[src/rtl/serial_mult_seq.sv]
// Frame sequencer for a 16-bit serial/parallel multiplier core: flushes the core,
// feeds operands over valid/ready, and collects the serial product into a word.
module serial_mult_seq #(
    parameter int WIDTH = 16,
    parameter int FRAME = 2 * WIDTH
) (
    input  logic               clock,
    input  logic               reset,
    input  logic               in_valid,
    output logic               in_ready,
    input  logic [WIDTH-1:0]   a_in,
    input  logic [WIDTH-1:0]   b_in,
    output logic [WIDTH-1:0]   mult_a,
    output logic               mult_x,
    input  logic               mult_p,
    output logic               out_valid,
    input  logic               out_ready,
    output logic [2*WIDTH-1:0] product
);

    localparam int               CNT_W    = $clog2(FRAME);
    localparam logic [CNT_W-1:0] CNT_LAST = CNT_W'(FRAME - 1);
    localparam logic [CNT_W-1:0] CNT_FILL = CNT_W'(WIDTH);

    typedef enum logic [1:0] {
        FLUSH,
        IDLE,
        RUN,
        HOLD
    } state_t;

    state_t           state;
    state_t           state_next;
    logic [CNT_W-1:0] cnt;
    logic [WIDTH-1:0] b_sh;
    logic             cnt_last;

    assign cnt_last = (cnt == CNT_LAST);

    // NOTE: every output of this block gets a default first, so no path leaves a latch.
    always_comb begin
        state_next = state;
        in_ready   = 1'b0;
        mult_x     = 1'b0;
        case (state)
            FLUSH: begin
                if (cnt_last) state_next = IDLE;
            end
            IDLE: begin
                in_ready = 1'b1;
                if (in_valid) state_next = RUN;
            end
            RUN: begin
                // Multiplier bits for the first half of the frame, zero-fill after.
                mult_x = (cnt < CNT_FILL) ? b_sh[0] : 1'b0;
                if (cnt_last) state_next = HOLD;
            end
            HOLD: begin
                if (out_ready) state_next = IDLE;
            end
            default: state_next = FLUSH;
        endcase
    end

    always_ff @(posedge clock or posedge reset) begin
        if (reset) state <= FLUSH;
        else       state <= state_next;
    end

    // NOTE: the core has no reset; FLUSH drives zeros for a full frame so its
    // accumulator drains before the first operation is accepted.
    always_ff @(posedge clock or posedge reset) begin
        if (reset) begin
            cnt       <= '0;
            mult_a    <= '0;
            b_sh      <= '0;
            product   <= '0;
            out_valid <= 1'b0;
        end else begin
            case (state)
                FLUSH: begin
                    mult_a <= '0;
                    cnt    <= cnt_last ? '0 : cnt + 1'b1;
                end
                IDLE: begin
                    if (in_valid) begin
                        mult_a <= a_in;
                        b_sh   <= b_in;
                        cnt    <= '0;
                    end
                end
                RUN: begin
                    b_sh    <= b_sh >> 1;
                    product <= {mult_p, product[2*WIDTH-1:1]};
                    cnt     <= cnt_last ? '0 : cnt + 1'b1;
                    if (cnt_last) out_valid <= 1'b1;
                end
                HOLD: begin
                    if (out_ready) out_valid <= 1'b0;
                end
                default: ;
            endcase
        end
    end

endmodule

[config.mk]
export PLATFORM = asap7
export DESIGN_NAME = serial_mult_seq
export DESIGN_NICKNAME = d
export VERILOG_FILES = /design/src/rtl/serial_mult_seq.sv
export SDC_FILE = /design/constraint.sdc
export NUM_CORES = 1
export LEC_CHECK = 0
export CAP_MARGIN = 40
export CELL_PAD_IN_SITES_DETAIL_PLACEMENT = 0
export CELL_PAD_IN_SITES_GLOBAL_PLACEMENT = 1
export CORE_ASPECT_RATIO = 2
export CORE_MARGIN = 1
export CORE_UTILIZATION = 54
export CORNER = BC
export DETAILED_ROUTE_END_ITERATION = 10
export DONT_BUFFER_PORTS = 1
export PLACE_DENSITY = 0.95
export SYNTH_ARGS = -nofsm -noshare
export SYNTH_HDL_FRONTEND = slang
export SYNTH_SLANG_ARGS = --single-unit
[constraint.sdc]
# times in ps, capacitances in fF
create_clock -name clock -period 510 [get_ports clock]
set_input_delay 153 -clock clock [delete_from_list [all_inputs] [get_ports clock]]
set_output_delay 153 -clock clock [all_outputs]
set_load 1 [all_outputs]
==> results.md, run 1 <==
- DR pass1 iterations: 4
- Multi-input gate area in the final layout: between 15 and 20 um^2
- HP Class: reg2reg
- CTS Sinks: 72
- Max Fclk: approximately 2500 MHz
- Highest-delay cell along the critical path: DFFASRHQNx1
- Status: complete, no violations
- Cts bufs inserted: 9
- Post-layout util: 61.35%
- Root buffer cell: BUFx4
- Pre-CTS setup slack: between 150 and 200 ps
- M4 routed WL: about 84 um
- Syn Area/Cell: roughly 0.15 um^2
- Crit end category: output pin
- Placement Rows: 50
- Final net count: around 420
- DRC Markers: 0
- GPL Wtd Cong: about 0.53
- Maximum clock insertion buffer count: 2
- Leak Pwr: 0.02426 uW
- Post-route setup slack: about 110 ps
- Synth unique cells: 28
- Cell Chain, Critical Path: AND2x2, AND3x1
- Sequential area share after synthesis: a little over half
- Clock latency at the later pin of the worst-skew pair: ~47 ps
- M3 wire length: 485 um
- Gr ovfl total: 0
- Synth warn: 1
- CTS tree: done
- Setup_tns: 0 ps
- DR WL/cell: ~1.9 um
- Hold Buf Count CTS: 0
- Vias: around 3200
- Filler cells: slightly below 500
- Starting DRT DRC Count: 54
- ANT cells: 0
- Area growth, synth to finish: 10.52%
- Yosys top cell by area: DFFASRHQNx1
- Crit path time final: approximately 400 ps
- DP Wirelength: 645.7 um
- Reg clk slew, reported paths: 18 ps
- Max-Cap Viols: 0
- Syn Inst Count: ~330
- I/O pin total: 88
- PD cells: approximately 15000 nW/um^2
- Required time of the critical path: about 360 ps
- Max-slew violations: 0
- Max Used Layer: M5
- Post-Route WL: ~920 um
- Fin crit share: roughly four fifths
- Arrival time at the worst endpoint: ~250 ps
- Slew @ Worst Pin: roughly 150 ps
- Largest net degree at the start of global routing: 69
- Post-CTS sizing: 0
- Syn Std Cell Area: between 50 and 60 um^2
- Relative slew slack: between 50% and 60%
- RSZ-0062 raised after global routing: no
- Worst-path fanout max: 48
- WL M2: roughly 280 um
- Die height: 15.74 um
- Initial cell density of the core: 55.51%
- Skew final: just over 3 ps
- Overall global routing resource usage: ~8.4%
- Area after DPL: ~55 um^2
- Htree depth: 3
- Die width: 8.870 um
- Largest stage delay, worst path: between 70 and 80 ps
- Crit start category: register
- Synth top area cells: DFFASRHQNx1 (54%), OA21x2 (10%), AOI221x1 (6.0%)
- Vias per inst: 6.568
- Post-CTS Setup Bufs: 0
- # setup viols final: 0
- VDD IR max: approximately 4000 uV
- Core Box Area: 91.85 um^2
- First-pass GRT wire length: approximately 1.5 mm
- Register Area: 27.29 um^2
- Full die area: ~140 um^2
- Vias in the first global route: slightly above 3000
- Yosys reg bits: 72
- Final ANT Viol Nets: 0
- # port buffers: 0
- Share of layout cells above drive strength 1: 20.46%
- Hold Vio Cnt, Final: 0
- Top cell type's share of synthesized area: 53.53%
- Design area: ~56 um^2
- Critical path class: reg2out
[layout by cell type, fill, tap and decap left out, types with 2 or more instances in the layout]
cell	instances
NAND2x1	3
INVx4	2
OR3x1	33
OA21x2	50
AND3x1	4
INVx2	3
BUFx4	9
NOR2x1	2
OR2x2	3
OAI21x1	3
AOI221x1	15
INVx3	2
INVx1	67
BUFx3	2
AO22x1	16
AND4x1	15
DFFASRHQNx1	72
TIEHIx1	72
AO21x1	5
INVx5	2
AND2x2	2
[area by class of cell]
type	count	area share [%]
Clock buffer	10	1.940
Clock inverter	6	0.9314
Inverter	70	5.511
Multi-Input combinational cell	158	31.54
Sequential cell	72	48.43
Tap cell	100	5.175
Tie cell	72	5.589
Timing Repair Buffer	3	0.8797
[routing by layer]
layer | GRT usage, % | up-vias
M3 | 17.87 | 200
M4 | 2.625 | 61
M1 | - | 1144
M2 | 15.81 | 1820
M5 | 4.548 | 0
M6 | 0 | 0
M7 | 0 | -
[final timing paths]
check	from	endpoint	slack, ps	depth (start not counted)
setup / recovery	state[0]$_DFFE_PP0P_	mult_x	110	2
hold / removal	b_sh[10]$_DFFE_PP0P_	b_sh[9]$_DFFE_PP0P_	43	1
setup reg to reg	state[0]$_DFFE_PP0P_	cnt[4]$_DFFE_PP0P_	272	4
hold reg to reg	b_sh[10]$_DFFE_PP0P_	b_sh[9]$_DFFE_PP0P_	43	1
max in group asynchronous	reset	b_sh[14]$_DFFE_PP0P_	327	2
min in group asynchronous	reset	product[11]$_DFFE_PP0P_	116	1
[cells in the mapped netlist, drive strengths merged]
master,n
AO31,1
AOI21,1
AND2,2
INV,70
NOR2,2
OAI22,1
DFFASRHQN,72
NOR3,1
OR2,3
XNOR2,1
AOI221,15
OR3,33
OA21,50
NAND2,4
TIEHI,1
OR5,1
AO21,5
AO22,16
AND3,4
OAI21,3
BUF,28
AND4,15
[critical path, delay by kind of cell (launching register included)]
| family | cells | cell delay [ps] |
|---|---|---|
| DFF | 1 | 78 |
| and+or+nand+nor | 2 | 103 |
[logic make-up after synthesis]
| kind of cell | Yosys count | share of synthesized area [%] |
|---|---|---|
| AND/OR/NAND/NOR | 65 | 11.90 |
| AO/OA/AOI/OAI | 92 | 22.65 |
| buffers and inverters | 98 | 11.52 |
| other | 1 | 0.08579 |
| flip-flops | 72 | 53.53 |
| XOR/XNOR | 1 | 0.3146 |
[report_power, final]
| part | leakage, uW | total [uW] | switching (uW) | internal (uW) |
|---|---|---|---|---|
| Clock | 0.00123 | 140 | 81.0 | 58.5 |
| Combinational | 0.0144 | 347 | 206 | 141 |
| Sequential | 0.00863 | 343 | 43.5 | 300 |
[metrics by stage]
stage          power, uW  hold slack [ps]  instances
6_report           829.3            42.78        491
5_1_grt            857.2            43.83        491
4_1_cts            833.1            43.88        491
3_5_place_dp       696.0            45.41        475
3_3_place_gp       689.3            45.03        474
2_1_floorplan      703.3            43.47        400
[flip-flops by register name (all words and copies together) (netlist names)]
name	count
product	32
b_sh	16
out_valid	1
cnt	5
state	2
mult_a	16
(Power assumes the default switching activity.)
==> inputs of run 2 (changes only) <==
ABC_AREA = 1   (was default)
CORE_UTILIZATION = 50   (was 54)
PLACE_DENSITY = 0.93   (was 0.95)
clock period = 370 ps   (was 510 ps; I/O delays follow)
==> results.md, run 2 <==
- Die height: roughly 17 um
- Top cell type's share of synthesized area: between 50% and 60%
- DR WL/cell: 1.730 um
- Post-CTS sizing: 0
- Commonest non-fill, non-tap cells in the layout: INVx1 (86), DFFASRHQNx1 (72), TIEHIx1 (72)
- Vias: between 3000 and 4000
- Root buffer cell: BUFx4
- Commonest non-fill, non-tap cell in the layout: INVx1
- Area growth, synth to finish: 13.16%
- Max Fclk: around 3300 MHz
- Reg clk slew, reported paths: 19 ps
- Max FFs per register: 32
- Maximum clock insertion buffer count: 2
- Power Internal: 676.1 uW
- Final net count: 481
- Setup_tns: 0 ps
- ANT cells: 0
- Yosys top cell by area: DFFASRHQNx1
- Crit start category: register
- Sequential area share after synthesis: between 50% and 60%
- Max-slew violations: 0
- GPL Wtd Cong: between 0.5 and 0.6
- Crit path time final: between 300 and 400 ps
- Syn Inst Count: between 300 and 400
- Vias per inst: slightly below 6
- Synth warn: 1
- Gr ovfl total: 0
- # port buffers: 0
- Die width: between 9 and 10 um
- Critical path class: reg2out
- Synth unique cells: 23
- CTS Sinks: just over 70
- Ys async rst share: 100.0%
- Syn Area/Cell: 0.1402 um^2
- List of most frequent post-synthesis cells: INVx1 (87), DFFASRHQNx1 (72), AO21x1 (48), NOR2x1 (39), NAND2x1 (37)
- Sw frac: 47.55%
- Cell Chain, Critical Path: NOR2x2, AND3x1
- Hold Vio Cnt, Final: 0
- Leak Pwr: ~0.023 uW
- Largest regs: product: 32 flops, b_sh: 16 flops, mult_a: 16 flops
- DRC Markers: 0
- Vias in the first global route: 3272
- I/O pin total: 88
- Non-filler instance count after layout: approximately 560
- CTS tree: done
- Logic gate share of total power: between 40% and 50%
- # setup viols final: 0
- Largest net degree at the start of global routing: 54
- Core Box Area: roughly 100 um^2
- Synth Flop Type: DFFASRHQNx1
- Post-Route WL: around 960 um
- Largest stage delay, worst path: 68 ps
- DR pass1 iterations: 4
- Required time of the critical path: approximately 260 ps
- Starting DRT DRC Count: 48
- Fin crit share: around 82%
- NetSw: between 600 and 700 uW
- Top-count cell post-synth: INVx1
- Area after DPL: roughly 58 um^2
- Highest-delay cell along the critical path: DFFASRHQNx1
- Share of layout cells above drive strength 1: under 10%
- Max-Cap Viols: 0
- Clock latency at the later pin of the worst-skew pair: roughly 48 ps
- Initial cell density of the core: between 50% and 60%
- Post-CTS Setup Bufs: 0
- HP Class: reg2reg
- Post-route setup slack: around 65 ps
- Hold Buf Count CTS: 0
- Skew final: roughly 3.7 ps
- VDD IR max: 6206 uV
- Sequential Power Share: between 30% and 40%
- Yosys reg bits: 72
- Post-layout util: between 50% and 60%
- DP Wirelength: slightly above 700 um
- Htree depth: 3
- Placement Rows: 53
- First-pass GRT wire length: around 1.6 mm
- Status: complete, no violations
- Top reg by flops: product
- Syn Std Cell Area: around 53 um^2
- Synth top area cells: DFFASRHQNx1 (52%), AO21x1 (7.9%), OAI21x1 (7.7%)
- Cts bufs inserted: 9
- Placed insts: between 500 and 600
- Worst-path fanout max: 19
- Final ANT Viol Nets: 0
- Pre-CTS setup slack: approximately 120 ps
- RSZ-0062 raised after global routing: no
- Arrival time at the worst endpoint: 194 ps
- Full die area: 153.3 um^2
- Slew @ Worst Pin: between 150 and 200 ps
- Design area: ~60 um^2
- PD cells: between 20000 and 25000 nW/um^2
- Relative slew slack: 48.38%
- Crit end category: output pin
- Overall global routing resource usage: 7.907%
- Clock power frac: between 10% and 20%
run 2: final timing paths:
kind,startpoint,endpoint,slack [ps],cells after the start
setup reg to reg,state[1]$_DFFE_PP0P_,product[8]$_DFFE_PP0P_,127,5
setup / recovery,state[1]$_DFFE_PP0P_,mult_x,65,2
min in group asynchronous,reset,product[27]$_DFFE_PP0P_,84,1
hold reg to reg,mult_a[9]$_DFFE_PP0P_,mult_a[9]$_DFFE_PP0P_,39,1
hold / removal,mult_a[9]$_DFFE_PP0P_,mult_a[9]$_DFFE_PP0P_,39,1
max in group asynchronous,reset,product[4]$_DFFE_PP0P_,219,2
run 2: area by class of cell:
cell class	instances	area, um^2
inverters	89	3.966
flip-flops and latches	72	27.29
tie cells	72	3.149
repair buffers	5	0.7290
clock buffers	9	0.9185
clock inverters	7	0.8456
fillers	556	43.74
multi-input cells	195	19.81
well taps	106	3.091
run 2: layer usage:
metal | vias up | wire length, um | GRT usage [%]
M4 | 70 | 86 | 2.826
M3 | 212 | 512 | 16.76
M1 | 1217 | - | -
M5 | 0 | 68 | 4.423
M2 | 1763 | 292 | 14.75
M6 | 0 | 0 | 0
M7 | - | 0 | 0
run 2: critical path, delay by kind of cell, from the launching register on:
family / cells / cell delay, ps
simple gates: 2 / 74
flops: 1 / 68
run 2: logic make-up (layout without fill, tap and decap cells):
group                  count (synthesis)  after routing  share of synthesized area [%]
other                                  1             72                        0.08276
AND/OR/NAND/NOR                       85             85                          14.95
AO/OA/AOI/OAI                        109            109                          22.23
XOR/XNOR                               1              1                         0.3034
flip-flops                            72             72                          51.64
buffers and inverters                109            110                          10.79
run 2: through the flow:
stage	total power, uW	hold slack (ps)
floorplan	1067	37.82
global placement	1086	39.08
detailed placement	1110	39.22
CTS	1298	39.37
global route	1340	40.05
finish	1289	39.45
run 2: power groups by stage:
stage	combinational, uW	clock (uW)	sequential (uW)
floorplan	584	0	483
global placement	589	0	497
detailed placement	610	0	501
CTS	611	193	494
global route	640	201	500
finish	607	189	493
==> inputs of run 3 (changes only) <==
ABC_AREA = 0   (was 1)
PLACE_DENSITY = 0.92   (was 0.93)
clock period = 305 ps   (was 370 ps; I/O delays follow)
==> results.md, run 3 (synthesis gave the netlist of run 1 again) <==
- Status: complete, no violations
- # port buffers: 0
- Hold Buf Count CTS: 0
- ANT cells: 0
- Post-CTS Setup Bufs: 0
- Total power: 1404 uW
- Overall global routing resource usage: roughly 8%
- Register-to-register setup slack: between 80 and 90 ps
- CTS Sinks: 72
- Area after DPL: around 55 um^2
- Leak Pwr: ~0.024 uW
- GPL Wtd Cong: about 0.54
- DR pass1 iterations: 5
- Fin crit share: between 80 and 90%
- Commonest non-fill, non-tap cells in the layout: DFFASRHQNx1 (72), TIEHIx1 (72), INVx1 (67)
- Arrival time at the worst endpoint: about 170 ps
- Maximum clock insertion buffer count: 2
- Final net count: 426
- Htree depth: 3
- Max-Cap Viols: 0
- Top reg by flops: product
- Reg clk slew, reported paths: between 15 and 20 ps
- Die height: 16.28 um
- Core Box Area: approximately 99 um^2
- Worst-path fanout max: 13
- Relative slew slack: between 50% and 60%
- Largest net degree at the start of global routing: between 60 and 70
- Vias: ~3200
- Critical path class: reg2out
- DR WL/cell: ~1.9 um
- DRC Markers: 0
- Crit path time final: around 260 ps
- Clock latency at the later pin of the worst-skew pair: between 40 and 50 ps
- Hold Vio Cnt, Final: 0
- PD cells: between 20000 and 25000 nW/um^2
- Required time of the critical path: 214 ps
- Buffer and inverter count on the worst path: 0
- Skew final: ~2.8 ps
- # setup viols final: 0
- Largest stage delay, worst path: a little under 80 ps
- Crit path max-delay family: flip-flops
- Initial cell density of the core: ~51%
- Vias in the first global route: a little over 3000
- VDD IR max: 4945 uV
- Crit end category: output pin
- Vias per inst: 6.465
- Post-Route WL: about 950 um
- CTS tree: done
- Final ANT Viol Nets: 0
- Slew @ Worst Pin: 135.1 ps
- Cts bufs inserted: 9
- Max FFs per register: 32
- Die width: between 9 and 10 um
- I/O pin total: 88
- Root buffer cell: BUFx4
- HP Class: in2reg
- Cell Chain, Critical Path: AND2x2, AND3x1
- Post-CTS sizing: 0
- Max Fclk: ~3800 MHz
- Area growth, synth to finish: 11.01%
- Share of layout cells above drive strength 1: 20.87%
- Largest regs: product: 32 flops, b_sh: 16 flops, mult_a: 16 flops
- DP Wirelength: approximately 670 um
- Max-slew violations: 0
- Full die area: ~150 um^2
- Placement Rows: 52
- First-pass GRT wire length: 1.487 mm
- Gr ovfl total: 0
- RSZ-0062 raised after global routing: no
- Design area: 56.60 um^2
- Starting DRT DRC Count: 26
- Crit start category: register
- Setup_tns: 0 ps
- Highest-delay cell along the critical path: DFFASRHQNx1
==> run 3: cell types whose count changed in the layout (fill, tap and decap cells not counted), sizes merged, moves of 5 or more <==
cell and change:
AOI21 -5, OAI22 -15, AOI221 +15, OR3 +33, AO21 -43, INV -21
OA21 +47, AND4 +15, NOR2 -39, AO22 +15, NAND2 -34, OAI21 -32
==> run 3: per-layer routing <==
layer / GRT usage (%) / wire, um / vias up
M5: 3.717 / 69 / 0
M3: 16.64 / 505 / 207
M1: - / - / 1149
M7: 0 / 0 / -
M6: 0 / 0 / 0
M4: 3.069 / 74 / 61
M2: 14.68 / 304 / 1796
==> run 3: layout make-up <==
cell class                 instances  area, um^2
fill                             545       42.72
sequential                        72       27.29
multi-input combinational        158       17.77
tie                               72       3.149
inverter                          70       3.106
tap                              104       3.033
clock buffer                      11       1.327
timing repair buffer               6      0.5832
clock inverter                     4      0.3353
==> run 3: metrics by stage <==
step,hold slack [ps],std cells,util (%),worst slack (ps)
finish,43.09,497,56.99,42.76
global route,40.03,497,56.99,36.03
CTS,42.25,497,56.99,41.31
detailed placement,45.21,482,55.31,89.56
global placement,45.05,482,55.31,92.01
floorplan,43.47,400,-,84.46
==> run 3: path summary, 6_finish.rpt <==
kind                            depth (start not counted)                 start                      to
worst max-delay path                                    2  state[0]$_DFFE_PP0P_                  mult_x
worst min-delay path                                    1              a_in[11]  mult_a[11]$_DFFE_PP0P_
worst max register to register                          4  state[0]$_DFFE_PP0P_      cnt[4]$_DFFE_PP0P_
worst min register to register                          1  b_sh[14]$_DFFE_PP0P_    b_sh[13]$_DFFE_PP0P_
max in group asynchronous                               2                 reset  product[2]$_DFFE_PP0P_
min in group asynchronous                               1                 reset  mult_a[11]$_DFFE_PP0P_
==> run 3: where the power goes <==
| part | leakage (uW) | switching (uW) | total [uW] | internal [uW] |
|---|---|---|---|---|
| clock network | 0.00131 | 130 | 244 | 115 |
| logic | 0.0144 | 347 | 586 | 238 |
| registers | 0.00863 | 72.1 | 574 | 501 |
| total | 0.0243 | 549 | 1400 | 855 |
